### src/rtl/lpf_conv3x3_engine_pkg.sv
// Shared types and constants for the 3x3 streaming filter engine.
package lpf_pkg;

  typedef enum logic [1:0] {
    MODE_BOX     = 2'd0,
    MODE_GAUSS   = 2'd1,
    MODE_PASS    = 2'd2,
    MODE_SHARPEN = 2'd3
  } mode_e;

  typedef enum logic [1:0] {
    ST_IDLE,
    ST_RUN,
    ST_DRAIN,
    ST_DONE
  } state_e;

  localparam int unsigned BOX_MUL   = 7;
  localparam int unsigned BOX_SHR   = 6;
  localparam int unsigned GAUSS_SHR = 4;
  localparam int unsigned DRAIN_CYC = 3;

endpackage

### src/rtl/lpf_conv3x3_engine_if.sv
// Control handshake plus source-read and destination-write BRAM ports of the filter engine.
interface lpf_conv3x3_engine_if #(
  parameter int unsigned PIX_W  = 8,
  parameter int unsigned ADDR_W = 16
) ();

  logic              start;
  logic [1:0]        mode;
  logic              busy;
  logic              done;
  logic              rd_en;
  logic [ADDR_W-1:0] rd_addr;
  logic [PIX_W-1:0]  rd_data;
  logic              wr_en;
  logic [ADDR_W-1:0] wr_addr;
  logic [PIX_W-1:0]  wr_data;

  modport slave (
    input  start, mode, rd_data,
    output busy, done, rd_en, rd_addr, wr_en, wr_addr, wr_data
  );

  modport master (
    output start, mode, rd_data,
    input  busy, done, rd_en, rd_addr, wr_en, wr_addr, wr_data
  );

endinterface

### src/rtl/lpf_conv3x3_engine_line_buffer.sv
// One-row delay line: q_o is the pixel pushed DEPTH pushes before the current one.
module lpf_line_buffer #(
  parameter int unsigned DEPTH = 256,
  parameter int unsigned WIDTH = 8
) (
  input  logic             clk,
  input  logic             en_i,
  input  logic [WIDTH-1:0] d_i,
  output logic [WIDTH-1:0] q_o
);

  logic [WIDTH-1:0] sr_q [DEPTH];

  always_ff @(posedge clk) begin
    if (en_i) begin
      sr_q[0] <= d_i;
      for (int unsigned i = 1; i < DEPTH; i++) begin
        sr_q[i] <= sr_q[i-1];
      end
    end
  end

  assign q_o = sr_q[DEPTH-1];

endmodule

### src/rtl/lpf_conv3x3_engine.sv
// Single-pass 3x3 filter: raster read, two line buffers, kernel select, raster write.
module lpf_conv3x3_engine #(
  parameter int unsigned IMG_W  = 256,
  parameter int unsigned IMG_H  = 256,
  parameter int unsigned PIX_W  = 8,
  parameter int unsigned ADDR_W = 16
) (
  input  logic                 clk,
  input  logic                 rst,
  lpf_conv3x3_engine_if.slave  bus
);

  import lpf_pkg::*;

  localparam int unsigned N_PIX  = IMG_W * IMG_H;
  localparam int unsigned SCAN_W = $clog2(N_PIX + IMG_W + 1);
  localparam int unsigned SUM_W  = PIX_W + 6;
  localparam int unsigned COL_W  = $clog2(IMG_W);
  localparam int unsigned ROW_W  = $clog2(IMG_H);
  localparam logic [SCAN_W-1:0] S_LAST = SCAN_W'(N_PIX + IMG_W);
  localparam logic [SCAN_W-1:0] S_NPIX = SCAN_W'(N_PIX);
  localparam logic [SCAN_W-1:0] S_WARM = SCAN_W'(IMG_W + 1);
  localparam logic [PIX_W-1:0]  PIX_MAX = '1;

  function automatic logic [SUM_W-1:0] ext(input logic [PIX_W-1:0] p);
    return SUM_W'(p);
  endfunction

  state_e              state_q, state_d;
  mode_e               mode_q, mode_d;
  logic [SCAN_W-1:0]   s_q, s_d, iss_s_q, iss_s_d;
  logic [1:0]          drain_q, drain_d;
  logic                iss_vld_q, iss_vld_d, rd_en_q, rd_en_d;
  logic [ADDR_W-1:0]   rd_addr_q, rd_addr_d;

  always_ff @(posedge clk) begin
    if (rst) begin
      state_q   <= ST_IDLE;
      mode_q    <= MODE_BOX;
      s_q       <= '0;
      iss_s_q   <= '0;
      drain_q   <= '0;
      iss_vld_q <= 1'b0;
      rd_en_q   <= 1'b0;
      rd_addr_q <= '0;
    end else begin
      state_q   <= state_d;
      mode_q    <= mode_d;
      s_q       <= s_d;
      iss_s_q   <= iss_s_d;
      drain_q   <= drain_d;
      iss_vld_q <= iss_vld_d;
      rd_en_q   <= rd_en_d;
      rd_addr_q <= rd_addr_d;
    end
  end

  // Slot 0 is issued on the accept edge itself, so RUN starts at slot 1.
  always_comb begin
    state_d   = state_q;
    mode_d    = mode_q;
    s_d       = s_q;
    iss_s_d   = iss_s_q;
    drain_d   = drain_q;
    iss_vld_d = 1'b0;
    rd_en_d   = 1'b0;
    rd_addr_d = rd_addr_q;
    unique case (state_q)
      ST_IDLE: begin
        if (bus.start) begin
          state_d   = ST_RUN;
          mode_d    = mode_e'(bus.mode);
          iss_vld_d = 1'b1;
          iss_s_d   = '0;
          rd_en_d   = 1'b1;
          rd_addr_d = '0;
          s_d       = SCAN_W'(1);
        end
      end
      ST_RUN: begin
        iss_vld_d = 1'b1;
        iss_s_d   = s_q;
        rd_en_d   = (s_q < S_NPIX);
        if (s_q < S_NPIX) rd_addr_d = ADDR_W'(s_q);
        s_d = s_q + SCAN_W'(1);
        if (s_q == S_LAST) begin
          state_d = ST_DRAIN;
          drain_d = '0;
        end
      end
      ST_DRAIN: begin
        drain_d = drain_q + 2'd1;
        if (drain_q == 2'(DRAIN_CYC - 1)) state_d = ST_DONE;
      end
      ST_DONE: state_d = ST_IDLE;
      default: state_d = ST_IDLE;
    endcase
  end

  logic              vld1_q, rd1_q;
  logic [SCAN_W-1:0] s1_q;
  logic [PIX_W-1:0]  pix_in, lb1_q, lb2_q;
  logic [PIX_W-1:0]  t1_q, m1_q, b1_q, t2_q, m2_q, b2_q;
  logic [ADDR_W-1:0] k_q;
  logic [COL_W-1:0]  kc_q;
  logic [ROW_W-1:0]  kr_q;
  logic              wr_en_q;
  logic [ADDR_W-1:0] wr_addr_q;
  logic [PIX_W-1:0]  wr_data_q;
  logic              wr_fire, accept;

  assign pix_in  = rd1_q ? bus.rd_data : '0;
  assign wr_fire = vld1_q && (s1_q >= S_WARM);
  assign accept  = (state_q == ST_IDLE) && bus.start;

  lpf_line_buffer #(.DEPTH(IMG_W), .WIDTH(PIX_W)) u_lb_mid (
    .clk(clk), .en_i(vld1_q), .d_i(pix_in), .q_o(lb1_q)
  );

  lpf_line_buffer #(.DEPTH(IMG_W), .WIDTH(PIX_W)) u_lb_top (
    .clk(clk), .en_i(vld1_q), .d_i(lb1_q), .q_o(lb2_q)
  );

  // Window columns: {lb2_q,lb1_q,pix_in} newest, *1_q centre column, *2_q oldest.
  logic [SUM_W-1:0] sum9, gsum, box_p, pos, neg, diff;
  logic [PIX_W-1:0] kern, res;
  logic             interior;

  always_comb begin
    sum9  = ext(t2_q) + ext(t1_q) + ext(lb2_q) + ext(m2_q) + ext(m1_q)
          + ext(lb1_q) + ext(b2_q) + ext(b1_q) + ext(pix_in);
    gsum  = ext(t2_q) + ext(lb2_q) + ext(b2_q) + ext(pix_in)
          + ((ext(t1_q) + ext(m2_q) + ext(lb1_q) + ext(b1_q)) << 1)
          + (ext(m1_q) << 2);
    box_p = sum9 * SUM_W'(BOX_MUL);
    pos   = ext(m1_q) * SUM_W'(5);
    neg   = ext(t1_q) + ext(b1_q) + ext(m2_q) + ext(lb1_q);
    diff  = '0;
    kern  = m1_q;
    unique case (mode_q)
      MODE_BOX:   kern = PIX_W'(box_p >> BOX_SHR);
      MODE_GAUSS: kern = PIX_W'(gsum >> GAUSS_SHR);
      MODE_PASS:  kern = m1_q;
      MODE_SHARPEN: begin
        if (neg >= pos) begin
          kern = '0;
        end else begin
          diff = pos - neg;
          kern = (diff > ext(PIX_MAX)) ? PIX_MAX : PIX_W'(diff);
        end
      end
      default: kern = m1_q;
    endcase
    interior = (kc_q != '0) && (kc_q != COL_W'(IMG_W - 1))
            && (kr_q != '0) && (kr_q != ROW_W'(IMG_H - 1));
    res = interior ? kern : m1_q;
  end

  always_ff @(posedge clk) begin
    if (rst) begin
      vld1_q    <= 1'b0;
      rd1_q     <= 1'b0;
      s1_q      <= '0;
      t1_q      <= '0;
      m1_q      <= '0;
      b1_q      <= '0;
      t2_q      <= '0;
      m2_q      <= '0;
      b2_q      <= '0;
      k_q       <= '0;
      kc_q      <= '0;
      kr_q      <= '0;
      wr_en_q   <= 1'b0;
      wr_addr_q <= '0;
      wr_data_q <= '0;
    end else begin
      vld1_q  <= iss_vld_q;
      rd1_q   <= rd_en_q;
      s1_q    <= iss_s_q;
      wr_en_q <= wr_fire;
      if (vld1_q) begin
        t2_q <= t1_q;
        m2_q <= m1_q;
        b2_q <= b1_q;
        t1_q <= lb2_q;
        m1_q <= lb1_q;
        b1_q <= pix_in;
      end
      if (accept) begin
        k_q  <= '0;
        kc_q <= '0;
        kr_q <= '0;
      end else if (wr_fire) begin
        wr_addr_q <= k_q;
        wr_data_q <= res;
        k_q       <= k_q + ADDR_W'(1);
        if (kc_q == COL_W'(IMG_W - 1)) begin
          kc_q <= '0;
          kr_q <= (kr_q == ROW_W'(IMG_H - 1)) ? '0 : kr_q + ROW_W'(1);
        end else begin
          kc_q <= kc_q + COL_W'(1);
        end
      end
    end
  end

  assign bus.busy    = (state_q != ST_IDLE);
  assign bus.done    = (state_q == ST_DONE);
  assign bus.rd_en   = rd_en_q;
  assign bus.rd_addr = rd_addr_q;
  assign bus.wr_en   = wr_en_q;
  assign bus.wr_addr = wr_addr_q;
  assign bus.wr_data = wr_data_q;

endmodule

### src/flat_wrapper.sv
// flat-port wrapper written by rule: the top's interface ports become plain ports
module lpf_conv3x3_engine_flat import lpf_pkg::*;
#(
  parameter int unsigned IMG_W  = 256,
  parameter int unsigned IMG_H  = 256,
  parameter int unsigned PIX_W  = 8,
  parameter int unsigned ADDR_W = 16
)
  (clk, rst, bus_start, bus_mode, bus_rd_data, bus_busy, bus_done, bus_rd_en, bus_rd_addr, bus_wr_en, bus_wr_addr, bus_wr_data);
  lpf_conv3x3_engine_if #(.PIX_W(PIX_W), .ADDR_W(ADDR_W)) bus_i ();
  input  logic clk;
  input  logic rst;
  input wire logic [$bits(bus_i.start)-1:0] bus_start;
  input wire logic [$bits(bus_i.mode)-1:0] bus_mode;
  input wire logic [$bits(bus_i.rd_data)-1:0] bus_rd_data;
  output wire logic [$bits(bus_i.busy)-1:0] bus_busy;
  output wire logic [$bits(bus_i.done)-1:0] bus_done;
  output wire logic [$bits(bus_i.rd_en)-1:0] bus_rd_en;
  output wire logic [$bits(bus_i.rd_addr)-1:0] bus_rd_addr;
  output wire logic [$bits(bus_i.wr_en)-1:0] bus_wr_en;
  output wire logic [$bits(bus_i.wr_addr)-1:0] bus_wr_addr;
  output wire logic [$bits(bus_i.wr_data)-1:0] bus_wr_data;
  assign bus_i.start = bus_start;
  assign bus_i.mode = bus_mode;
  assign bus_i.rd_data = bus_rd_data;
  assign bus_busy = bus_i.busy;
  assign bus_done = bus_i.done;
  assign bus_rd_en = bus_i.rd_en;
  assign bus_rd_addr = bus_i.rd_addr;
  assign bus_wr_en = bus_i.wr_en;
  assign bus_wr_addr = bus_i.wr_addr;
  assign bus_wr_data = bus_i.wr_data;
  lpf_conv3x3_engine #(.IMG_W(IMG_W), .IMG_H(IMG_H), .PIX_W(PIX_W), .ADDR_W(ADDR_W)) u_core (.clk(clk), .rst(rst), .bus(bus_i));
endmodule
### config.mk
export PLATFORM = ihp-sg13g2
export DESIGN_NAME = lpf_conv3x3_engine_flat
export DESIGN_NICKNAME = d
export VERILOG_FILES = /design/src/rtl/lpf_conv3x3_engine_pkg.sv /design/src/rtl/lpf_conv3x3_engine_if.sv /design/src/rtl/lpf_conv3x3_engine_line_buffer.sv /design/src/rtl/lpf_conv3x3_engine.sv /design/src/flat_wrapper.sv
export SDC_FILE = /design/constraint.sdc
export NUM_CORES = 2
export LEC_CHECK = 0
export ABC_AREA = 1
export BUFFER_PORTS_ARGS = -buffer_cell sg13g2_buf_2
export CAP_MARGIN = 20
export CORE_UTILIZATION = 30
export DETAILED_ROUTE_END_ITERATION = 10
export PLACE_DENSITY = 0.51
export SYNTH_ARGS = -nofsm -noshare
export SYNTH_HDL_FRONTEND = slang
export SYNTH_HIERARCHICAL = 1
export SYNTH_SLANG_ARGS = --single-unit
### constraint.sdc
create_clock -name clk -period 3.61 [get_ports clk]
set_input_delay 0.722 -clock clk [delete_from_list [all_inputs] [get_ports clk]]
set_output_delay 0.722 -clock clk [all_outputs]
set_load 0.01 [all_outputs]
### ihp-sg13g2_excerpts/config.mk
# Excerpt of ihp-sg13g2/config.mk
# The design's config.mk overrides what is set with ?=.
export DONT_USE_CELLS += \
sg13g2_lgcp_1 \
sg13g2_sighold \
sg13g2_slgcp_1 \
sg13g2_dfrbp_2
export MIN_ROUTING_LAYER    ?= Metal2
export MAX_ROUTING_LAYER    ?= Metal5
### ihp-sg13g2_excerpts/tech.lef
# Excerpt of ihp-sg13g2/lef/sg13g2_tech.lef
LAYER Metal2
  TYPE ROUTING ;
  DIRECTION VERTICAL ;
  PITCH 0.48 ;
  WIDTH 0.20 ;
END Metal2
LAYER Metal3
  TYPE ROUTING ;
  DIRECTION HORIZONTAL ;
  PITCH 0.42 ;
  WIDTH 0.20 ;
END Metal3
LAYER Metal4
  TYPE ROUTING ;
  DIRECTION VERTICAL ;
  PITCH 0.48 ;
  WIDTH 0.20 ;
END Metal4
LAYER Metal5
  TYPE ROUTING ;
  DIRECTION HORIZONTAL ;
  PITCH 0.42 ;
  WIDTH 0.20 ;
END Metal5
# Excerpt of ihp-sg13g2/lef/sg13g2_stdcell.lef
SITE CoreSite
  CLASS CORE ;
  SIZE 0.48 BY 3.78 ;
END CoreSite
### ihp-sg13g2_excerpts/setRC.tcl
# Excerpt of ihp-sg13g2/setRC.tcl
# Resistance in kohm and capacitance in pF, per um of wire. Final timing uses extracted values instead.
set_layer_rc -layer Metal2 -resistance 2.53519E-03 -capacitance 1.69121E-04
set_layer_rc -layer Metal3 -resistance 1.54329E-03 -capacitance 1.82832E-04
set_layer_rc -layer Metal4 -resistance 6.31424E-04 -capacitance 1.66454E-04
set_layer_rc -layer Metal5 -resistance 6.84051E-04 -capacitance 8.57431E-05
set_wire_rc -signal -resistance 2.07259E-03 -capacitance 1.73072E-04
set_wire_rc -clock -resistance 2.48603E-03 -capacitance 1.44812E-04
### ihp-sg13g2_excerpts/cells.lib
/* Excerpt of the cell library that the flow read, with its values unchanged. Cells: for some kinds
   of gate, the type with the most instances after synthesis. It also covers part of the worst setup
   path after synthesis. Some of that path's arcs have their delay table, with only the index points
   near the path's slews and loads. Where several tables fit an arc's edges, the slowest sets its
   delay; tables that set no delay on this path are left out. The other tables are samples, cut to
   their first index points. Everything else is left out. */
/* ihp-sg13g2/lib/sg13g2_stdcell_typ_1p20V_25C.lib */
library (sg13g2_stdcell_typ_1p20V_25C) {
  delay_model : table_lookup;
  capacitive_load_unit (1,pf);
  leakage_power_unit : "1pW";
  time_unit : "1ns";
  voltage_unit : "1V";
  input_threshold_pct_fall : 50;
  input_threshold_pct_rise : 50;
  nom_temperature : 25;
  nom_voltage : 1.2;
  output_threshold_pct_fall : 50;
  output_threshold_pct_rise : 50;
  slew_lower_threshold_pct_fall : 20;
  slew_lower_threshold_pct_rise : 20;
  slew_upper_threshold_pct_fall : 80;
  slew_upper_threshold_pct_rise : 80;
  operating_conditions (sg13g2_stdcell_typ_1p20V_25C) {
    process : 1;
    temperature : 25;
    voltage : 1.2;
  }
  lu_table_template (TIMING_DELAY_7x7ds1) {
    variable_1 : input_net_transition;
    variable_2 : total_output_net_capacitance;
  }
  power_lut_template (passive_POWER_7x1ds1) {
    variable_1 : input_transition_time;
  }
  cell (sg13g2_a21oi_1) {
    area : 9.072;
    pin (Y) {
      direction : "output";
      function : "!((A1*A2)+B1)";
      timing () {
        related_pin : "B1";
        timing_sense : negative_unate;
        timing_type : combinational;
        when : "(A1 * !A2)";
        cell_rise (TIMING_DELAY_7x7ds1) {
          index_1 ("0.0186, 0.0966");
          index_2 ("0.001, 0.0234, 0.039");
          values ( \
            "0.0442518, 0.177882, 0.26846", \
            "0.0714742, 0.213119, 0.303945" \
          );
        }
      }
    }
    pin (A1) {
      direction : "input";
      capacitance : 0.00301392;
      rise_capacitance : 0.00298592;
      fall_capacitance : 0.00304192;
    }
    pin (A2) {
      direction : "input";
      capacitance : 0.00304949;
      rise_capacitance : 0.00309582;
      fall_capacitance : 0.00300316;
    }
    pin (B1) {
      direction : "input";
      capacitance : 0.00287829;
      rise_capacitance : 0.0029488;
      fall_capacitance : 0.00280779;
    }
  }
  cell (sg13g2_buf_16) {
    area : 45.36;
    cell_leakage_power : 1385.39;
    pin (X) {
      direction : "output";
      function : "A";
    }
    pin (A) {
      direction : "input";
      capacitance : 0.0170499;
      rise_capacitance : 0.0173358;
      fall_capacitance : 0.016764;
    }
  }
  cell (sg13g2_buf_8) {
    area : 23.5872;
    pin (X) {
      direction : "output";
      function : "A";
      timing () {
        related_pin : "A";
        timing_sense : positive_unate;
        timing_type : combinational;
        cell_rise (TIMING_DELAY_7x7ds1) {
          index_1 ("0.0186, 0.0966, 0.174");
          index_2 ("0.001, 0.1872");
          values ( \
            "0.0558704, 0.128711", \
            "0.0936785, 0.167695", \
            "0.118276, 0.194256" \
          );
        }
      }
    }
    pin (A) {
      direction : "input";
      capacitance : 0.00856578;
      rise_capacitance : 0.00870885;
      fall_capacitance : 0.00842272;
    }
  }
  cell (sg13g2_dfrbpq_1) {
    area : 48.9888;
    cell_leakage_power : 510.516;
    pin (Q) {
      direction : "output";
      function : "IQ";
    }
    pin (CLK) {
      direction : "input";
      capacitance : 0.00276968;
      rise_capacitance : 0.00296935;
      fall_capacitance : 0.00253673;
      internal_power () {
        rise_power (passive_POWER_7x1ds1) {
          index_1 ("0.0186, 0.0966");
          values ( \
            "0.0110468, 0.0106605" \
          );
        }
      }
    }
    pin (D) {
      direction : "input";
      capacitance : 0.00141962;
      rise_capacitance : 0.00140953;
      fall_capacitance : 0.00142972;
    }
    pin (RESET_B) {
      direction : "input";
      capacitance : 0.00508666;
      rise_capacitance : 0.00509659;
      fall_capacitance : 0.00507838;
    }
    ff (IQ,IQN) {
      clear : "RESET_B'";
      clocked_on : "CLK";
      next_state : "D";
    }
  }
  cell (sg13g2_nand2_2) {
    area : 10.8864;
    cell_leakage_power : 160.595;
    pin (Y) {
      direction : "output";
      function : "!(A*B)";
      timing () {
        related_pin : "B";
        timing_sense : negative_unate;
        timing_type : combinational;
        cell_rise (TIMING_DELAY_7x7ds1) {
          index_1 ("0.0186, 0.0966");
          index_2 ("0.001, 0.0468, 0.078");
          values ( \
            "0.0246127, 0.0903247, 0.133784", \
            "0.0487727, 0.133504, 0.17829" \
          );
        }
      }
    }
    pin (A) {
      direction : "input";
      capacitance : 0.00559162;
      rise_capacitance : 0.00568422;
      fall_capacitance : 0.00549903;
    }
    pin (B) {
      direction : "input";
      capacitance : 0.00571313;
      rise_capacitance : 0.00595231;
      fall_capacitance : 0.00547395;
    }
  }
  cell (sg13g2_nand2b_1) {
    area : 9.072;
    pin (Y) {
      direction : "output";
      function : "!(!A_N*B)";
      timing () {
        related_pin : "A_N";
        timing_sense : positive_unate;
        timing_type : combinational;
        cell_rise (TIMING_DELAY_7x7ds1) {
          index_1 ("0.0186, 0.0966");
          index_2 ("0.001, 0.0234");
          values ( \
            "0.0520899, 0.117563", \
            "0.0854411, 0.151485" \
          );
        }
      }
    }
    pin (A_N) {
      direction : "input";
      capacitance : 0.00224218;
      rise_capacitance : 0.0022721;
      fall_capacitance : 0.00221226;
    }
    pin (B) {
      direction : "input";
      capacitance : 0.00302537;
      rise_capacitance : 0.00314371;
      fall_capacitance : 0.00290704;
    }
  }
  cell (sg13g2_nor2_2) {
    area : 10.8864;
    pin (Y) {
      direction : "output";
      function : "!(A+B)";
      timing () {
        related_pin : "B";
        timing_sense : negative_unate;
        timing_type : combinational;
        cell_rise (TIMING_DELAY_7x7ds1) {
          index_1 ("0.0186, 0.0966");
          index_2 ("0.001, 0.0234, 0.039");
          values ( \
            "0.0310609, 0.0993172, 0.144975", \
            "0.0515849, 0.133242, 0.179925" \
          );
        }
      }
    }
    pin (A) {
      direction : "input";
      capacitance : 0.00580332;
      rise_capacitance : 0.0057576;
      fall_capacitance : 0.00584904;
    }
    pin (B) {
      direction : "input";
      capacitance : 0.00560432;
      rise_capacitance : 0.00575112;
      fall_capacitance : 0.00545751;
    }
  }
  cell (sg13g2_xor2_1) {
    area : 14.5152;
    pin (X) {
      direction : "output";
      function : "(A^B)";
      timing () {
        related_pin : "B";
        timing_sense : positive_unate;
        timing_type : combinational;
        when : "!A";
        cell_rise (TIMING_DELAY_7x7ds1) {
          index_1 ("0.0966, 0.174, 0.3294");
          index_2 ("0.001, 0.0234, 0.039");
          values ( \
            "0.106176, 0.236836, 0.326459", \
            "0.127468, 0.258204, 0.347816", \
            "0.158904, 0.289961, 0.379787" \
          );
        }
      }
    }
    pin (A) {
      direction : "input";
      capacitance : 0.00574527;
      rise_capacitance : 0.00581365;
      fall_capacitance : 0.00567688;
    }
    pin (B) {
      direction : "input";
      capacitance : 0.00513561;
      rise_capacitance : 0.00521677;
      fall_capacitance : 0.00505445;
    }
  }
}
### Yosys cells after proc, flatten, opt, wreduce, memory -nomap -nowiden

Memories as Yosys holds them, arrays and structs flattened.
Cells that the tools add are included.

* flip-flop bits (word level): 182
* memory bits (writable): 4096
* logic and storage cells: 118
* memories: 2

Memory list
* u_core.u_lb_mid.sr_q: depth 256, width 8, rd ports 256, clocked after memory_dff 0, write ports 256, line lpf_conv3x3_engine_line_buffer.sv:12 `logic [WIDTH-1:0] sr_q [DEPTH];`
* u_core.u_lb_top.sr_q: depth 256, width 8, rd ports 256, clocked after memory_dff 0, write ports 256, line lpf_conv3x3_engine_line_buffer.sv:12

* add/subtract/negate cells: 25
* $mul: 2
* $lt $le $gt $ge: 4
* equality and inequality tests: 16
* muxes and demuxes: 25
* bitwise operators: 1
* reduce and logical (&&, ||, !) cells: 20

Operators with widths (count)
* $add 14x8->14: 9
* $pmux 17 s2: 2
* $mux 8: 6
* $add 8x8->9: 4
* $mux 17: 2
* $mux 16: 2
* $pmux 16 s2: 1
* $pmux 8 s4: 1
* $add 12x8->12: 2
* $add 11x8->11: 2
* $add 17x1->17 const B: 1
* $eq 17x17->1 const B: 1
* $ge 17x9->1 const B: 1
* $lt 17x17->1 const B: 1
* $add 16x1->16 const B: 1
* $add 8x1->8 const B: 2
* $eq 8x8->1 const B: 2
* $ne 8x8->1 const B: 2
* $reduce_bool 8->1: 2
* $ge 14x11->1: 1
* $gt 14x8->1 const B: 1
* $mul 14x3->14 const B: 1
* $sub 11x14->14: 1
* $add 12x10->12: 1
* 19 further kinds: 44

### Depth between registers and ports, before layout

* depth in word-level cells: 11
* gate-level depth with buffers: 48

### Modules after synthesis

The synthesis kept the hierarchy.

By module, submodules not included
* lpf_line_buffer: times used 2, cells an instance 8680, area an instance 175428.9 um2, seq. area each 100329.1 um2
* lpf_conv3x3_engine: times used 1, cells an instance 1858, area an instance 24338.1 um2, seq. area each 8916.0 um2

### Worst setup path after synthesis

OpenSTA, ideal clock, no wires.

* path type: input-to-reg
* start: input bus_rd_data[4]
* end: register u_core.wr_data_q[7] (netlist: u_core/bus.wr_data[7])
* library setup time: 0.125 ns
* arrival: 3.380 ns
* data required time: 3.485 ns
* slack: 0.105 ns
* stages on the path: 35
* path buffers: 2
* cells stage by stage: nand2_2 -> xnor2_1 -> nor2_1 -> a21oi_1 -> xnor2_1 -> xnor2_1 -> xnor2_1 -> xnor2_1 -> xnor2_1 -> xnor2_1 -> xor2_1 -> nand2_2 -> nand2_2 -> nand2_2 -> nand2_2 -> nand2_2 -> nand2_2 -> nand2_2 -> nand2_2 -> xor2_1 -> nand3_1 -> buf_4 -> nand3_1 -> buf_8 -> nand2_2 -> nor2_2 -> nand2b_1 -> nand2_2 -> nand2_2 -> nand2_2 -> nand2_2 -> nand2_2 -> nand2_2 -> nand2_2 -> a21oi_2

* longest elaborated chain between the ends: 6
* elaborated cells on any way between the ends: 8

RTL lines
* from (decl): line flat_wrapper.sv:15 `input wire logic [$bits(bus_i.rd_data)-1:0] bus_rd_data;`
* $mux 8 (*): line lpf_conv3x3_engine.sv:112 `assign pix_in = rd1_q ? bus.rd_data : '0;`
* branches (longest 3 deep; another with $add 14x8->14)
* $pmux 8 s4 (*): line lpf_conv3x3_engine.sv:140 `unique case (mode_q)`
* $mux 8 (*): line lpf_conv3x3_engine.sv:156 `res = interior ? kern : m1_q;`
* to (signal assigned): line lpf_conv3x3_engine.sv:195 `wr_data_q <= res;`
* to (decl): line lpf_conv3x3_engine.sv:109 `logic [PIX_W-1:0] wr_data_q;`

Mark *: on every way between the ends.
A chain may end at the register's enable or synchronous reset.

### Use of the excerpt's cells after synthesis

Cells by type
* nand2_2: count 7957, area of all instances 86623.1 um2
* dfrbpq_1: count 4278, area of all instances 209574.1 um2
* buf_16: count 481, area of all instances 21818.2 um2
* buf_8: count 402, area of all instances 9482.1 um2
* a21oi_1: count 189, area of all instances 1714.6 um2
* xor2_1: count 75, area of all instances 1088.6 um2
* nand2b_1: count 55, area of all instances 499.0 um2
* nor2_2: count 8, area of all instances 87.1 um2
* types not in the excerpt (29): count 5773, area of all instances 44309.2 um2
* total: count 19218, area of all instances 375195.9 um2

### Worst setup path after synthesis, arc by arc

OpenSTA, ideal clock, no wires.

* path type: input-to-reg
* input arrival: 0.7220 ns

Arc by arc
* nand2_2: pins B -> Y, edges rise -> fall, slew at the input 0.0000 ns, load 0.0166 pF, arc delay 0.0607 ns, arrival at the output 0.7827 ns
* xnor2_1: pins B -> Y, edges fall -> rise, slew at the input 0.0621 ns, load 0.0081 pF, arc delay 0.1065 ns, arrival at the output 0.8891 ns
* nor2_1: pins B -> Y, edges rise -> fall, slew at the input 0.1018 ns, load 0.0028 pF, arc delay 0.0503 ns, arrival at the output 0.9394 ns
* a21oi_1: pins B1 -> Y, edges fall -> rise, slew at the input 0.0324 ns, load 0.0118 pF, arc delay 0.1140 ns, arrival at the output 1.0534 ns
* xnor2_1: pins A -> Y, edges rise -> rise, slew at the input 0.1245 ns, load 0.0051 pF, arc delay 0.1243 ns, arrival at the output 1.1776 ns
* xnor2_1: pins B -> Y, edges rise -> rise, slew at the input 0.0880 ns, load 0.0074 pF, arc delay 0.1163 ns, arrival at the output 1.2939 ns
* xnor2_1: pins B -> Y, edges rise -> rise, slew at the input 0.0997 ns, load 0.0078 pF, arc delay 0.1220 ns, arrival at the output 1.4159 ns
* xnor2_1: pins B -> Y, edges rise -> rise, slew at the input 0.1045 ns, load 0.0097 pF, arc delay 0.1324 ns, arrival at the output 1.5484 ns
* xnor2_1: pins B -> Y, edges rise -> rise, slew at the input 0.1193 ns, load 0.0051 pF, arc delay 0.1192 ns, arrival at the output 1.6675 ns
* xnor2_1: pins B -> Y, edges rise -> rise, slew at the input 0.0874 ns, load 0.0081 pF, arc delay 0.1183 ns, arrival at the output 1.7858 ns
* xor2_1: pins B -> X, edges rise -> rise, slew at the input 0.1053 ns, load 0.0111 pF, arc delay 0.1677 ns, arrival at the output 1.9535 ns
* nand2_2: pins B -> Y, edges rise -> fall, slew at the input 0.1254 ns, load 0.0055 pF, arc delay 0.0741 ns, arrival at the output 2.0276 ns
* [11 not listed]
* buf_8: pins A -> X, edges rise -> rise, slew at the input 0.0579 ns, load 0.0205 pF, arc delay 0.0826 ns, arrival at the output 2.8381 ns
* nand2_2: pins B -> Y, edges rise -> fall, slew at the input 0.0256 ns, load 0.0085 pF, arc delay 0.0522 ns, arrival at the output 2.8903 ns
* nor2_2: pins B -> Y, edges fall -> rise, slew at the input 0.0433 ns, load 0.0139 pF, arc delay 0.0792 ns, arrival at the output 2.9696 ns
* nand2b_1: pins A_N -> Y, edges rise -> rise, slew at the input 0.0779 ns, load 0.0057 pF, arc delay 0.0912 ns, arrival at the output 3.0608 ns
* nand2_2: pins A -> Y, edges rise -> fall, slew at the input 0.0421 ns, load 0.0055 pF, arc delay 0.0446 ns, arrival at the output 3.1053 ns
* nand2_2: pins A -> Y, edges fall -> rise, slew at the input 0.0353 ns, load 0.0057 pF, arc delay 0.0317 ns, arrival at the output 3.1370 ns
* nand2_2: pins A -> Y, edges rise -> fall, slew at the input 0.0262 ns, load 0.0055 pF, arc delay 0.0399 ns, arrival at the output 3.1769 ns
* nand2_2: pins A -> Y, edges fall -> rise, slew at the input 0.0342 ns, load 0.0057 pF, arc delay 0.0314 ns, arrival at the output 3.2083 ns
* nand2_2: pins A -> Y, edges rise -> fall, slew at the input 0.0344 ns, load 0.0055 pF, arc delay 0.0422 ns, arrival at the output 3.2506 ns
* nand2_2: pins B -> Y, edges fall -> rise, slew at the input 0.0397 ns, load 0.0057 pF, arc delay 0.0384 ns, arrival at the output 3.2890 ns
* nand2_2: pins A -> Y, edges rise -> fall, slew at the input 0.0290 ns, load 0.0059 pF, arc delay 0.0416 ns, arrival at the output 3.3305 ns
* a21oi_2: pins A1 -> Y, edges fall -> rise, slew at the input 0.0365 ns, load 0.0014 pF, arc delay 0.0496 ns, arrival at the output 3.3801 ns

* arrival: 3.3801 ns
* data required time: 3.4852 ns
* slack: 0.1051 ns

==> flow_summary.yaml <==
clock_tree:
  cts_made_buffers: 733
  clkLatencyLatePin_ns: 0.61
  cts_root_buf: "buf_16"
  cts_tree: "done"
  h-tree-depth: 7
  cts_sinks: 4278
  path_clk_slew_ns: 0.03
  clk_path_buf_depth: 5
global_route:
  antenna_found_initial: 5
  gr-total-overflow: 0
  grt_usage: 0.0450
  grt_pass1_vias: 130000
  grt_max_degree: 17
  grt_pass1_wl_mm: 769
yosys:
  synthFlopType: "dfrbpq_1"
  ys_seq_area_frac: 0.559
  synth.avg_cell_area_sq_um: 19.5
  synth_top_cell_area_share: 0.559
  netlist_area_sq_um: 375000
  syn_inst: 19200
  yosysTopAreaCell: "dfrbpq_1"
  ys_seq_elements: 4278
  ys_top_cells_by_area: "dfrbpq_1, nand2_2, nand2_1"
  ys_warn_count: 6
  yosysUniqueCellTypes: 37
worst_setup_path:
  worstPathMaxFanout: 5
  arrival_ns: 3.95
  crit_slowest_cell: "xor2_1"
  cp_data_required_time_ns: 4.09
  max_stage_delay_ns: 0.21
  critical_path.most_common_cell: "nand2_2"
  cp-start-kind: "flip-flop"
  critPathKind: "reg -> reg"
  cp-end-kind: "flip-flop"
power_and_ir_drop:
  power.density_nw_per_um2: 282
  ir_worst_vdd_mv: 20.2
  p_leak_nw: 54100
detailed_routing:
  drt_iter0_drc: 3056
  wl_per_cell_microns: 18.5
  wl_metal2_mm: 250
  drt_pass1_iterations: 4
  vias: 118000
  routed_wl_mm: 461
  wl_metal4_mm: 1.12
  postRouteAntennaNets: 0
  remaining_drc_errors: 0
  wl_metal3_mm: 211
  vias_per_cell: 4.74
floorplanning:
  coreArea_sq_um: 1250000
  die_x_mm: 1.15
  die_area_sq_um: 1330000
  tapCellCount: 0
  ios: 57
  start_util: 0.301
  chipHeight_mm: 1.15
  rows: 295
hold_path:
  hold_path.class: "reg -> reg"
timing:
  relSlewSlack: 0.805
  slew_viol_final: 0
  rsz0062_at_grt: "true"
  hold_violations: 0
  skew_ns: 0.0371
  setup_viol: 0
  fin_crit_ns: 3.47
  finalCritPeriodShare: 0.961
  drv_fanout: 5
  fmax_ghz: 0.288
  tightest_slew_ns: 0.489
cells_and_area:
  post-route-util: 0.337
  layout.cells.most_common_list: "nand2_2, nand2_1, tiehi"
  drive_above_1_share: 0.358
  syn_to_final_growth_pct: 12.1
  nets: 24900
  instances_no_fill: 24900
  final_common_cell: "nand2_2"
placement:
  place.port_buffers: 56
  dpl.cell_count: 24100
  gp_congestion: 0.436
  dp_hpwl_mm: 329
run_status:
  status: "finished with violations"
  violations: "max-fanout violations"
run:
  max_cap_viol_count: 0
[cells by family after synthesis]
group                  synth area share
AO/OA/AOI/OAI                   0.00932
XOR/XNOR                        0.00840
buffers and inverters            0.0924
flip-flops                        0.559
other                         0.0000580
AND/OR/NAND/NOR                   0.331
[sequential cells by signal, indices dropped and copies added, names as in the netlist, 16 cells and up]
register              flops
u_core/bus.wr_addr       16
u_core/k_q               16
u_core/iss_s_q           17
u_core/bus.rd_addr       16
u_core/u_lb_top/sr_q   2048
u_core/s1_q              17
u_core/s_q               17
u_core/u_lb_mid/sr_q   2048
[stage by stage]
step / TNS [ns] / setup slack [ns] / area [sq um] / hold WS (ns) / power [mW]
finish: 0 / 0.140 / 420000 / 0.258 / 119
global placement: -2.99 / -0.573 / 385000 / 0.255 / 73.4
floorplan: 0 / 0.105 / 406000 / 0.246 / 74.3
CTS: 0 / 0.0232 / 420000 / 0.0577 / 120
detailed placement: -2.74 / -0.511 / 385000 / 0.252 / 73.3
global route: -0.622 / -0.143 / 420000 / 0.102 / 123
[layout make-up]
cell class / count / area (sq um)
multi-input combinational: 13600 / 131000
clock inverter: 1 / 7.26
inverter: 213 / 1220
fill: 79500 / 826000
clock buffer: 759 / 34400
sequential: 4278 / 210000
timing repair buffer: 1745 / 13100
tie: 4278 / 31000
antenna: 2 / 10.9
[worst max-delay path: cells and delay by family (launching register included)]
family	cells	cell delay, ns
buffers and inverters	1	0.12
xor gates and xnor gates	9	1.52
DFF	1	0.20
AOI/OAI and AO/OA	6	0.56
and+or+nand+nor	15	0.96
[timing repair]
item                                   4_1_cts  5_1_grt
gates resized for setup                      0       46
setup buffers                                0       47
endpoints found under the hold margin        1        0
hold buffers                                 1        0
setup endpoints to repair                    0        8
[layer usage]
| metal | track usage | share of wire |
|---|---|---|
| Metal4 | 0.000118 | 0.0024 |
| Metal2 | 0.102 | 0.54 |
| Metal3 | 0.0794 | 0.46 |
| Metal5 | 0 | 0 |
[cell usage after synthesis (55+ instances only)]
cell type,count
a21oi_1,189
buf_4,89
nor2b_1,81
nand2_2,7957
buf_16,481
o21ai_1,147
buf_1,103
xor2_1,75
nand2_1,4669
inv_1,199
nor2_1,111
dfrbpq_1,4278
nand3_1,72
nand2b_1,55
buf_8,402
xnor2_1,142
[where the power goes]
group / switching [mW] / total (mW) / internal [mW]
Combinational: 5.31 / 7.83 / 2.52
Sequential: 0.212 / 65.1 / 64.9
Clock: 15.0 / 45.6 / 30.6
Total: 20.5 / 119 / 98.0
[path summary, 6_finish.rpt]
kind                                                   start                     to  slack [ns]  cells past startpoint
worst min register to register              u_core/iss_vld_q          u_core/vld1_q        0.26                      1
worst max-delay path            u_core/u_lb_mid/sr_q[7][249]  u_core/bus.wr_data[6]        0.14                     31
worst max register to register  u_core/u_lb_mid/sr_q[7][249]  u_core/bus.wr_data[6]        0.14                     31
worst min-delay path                        u_core/iss_vld_q          u_core/vld1_q        0.26                      1
Power figures use the tool's default switching activity.
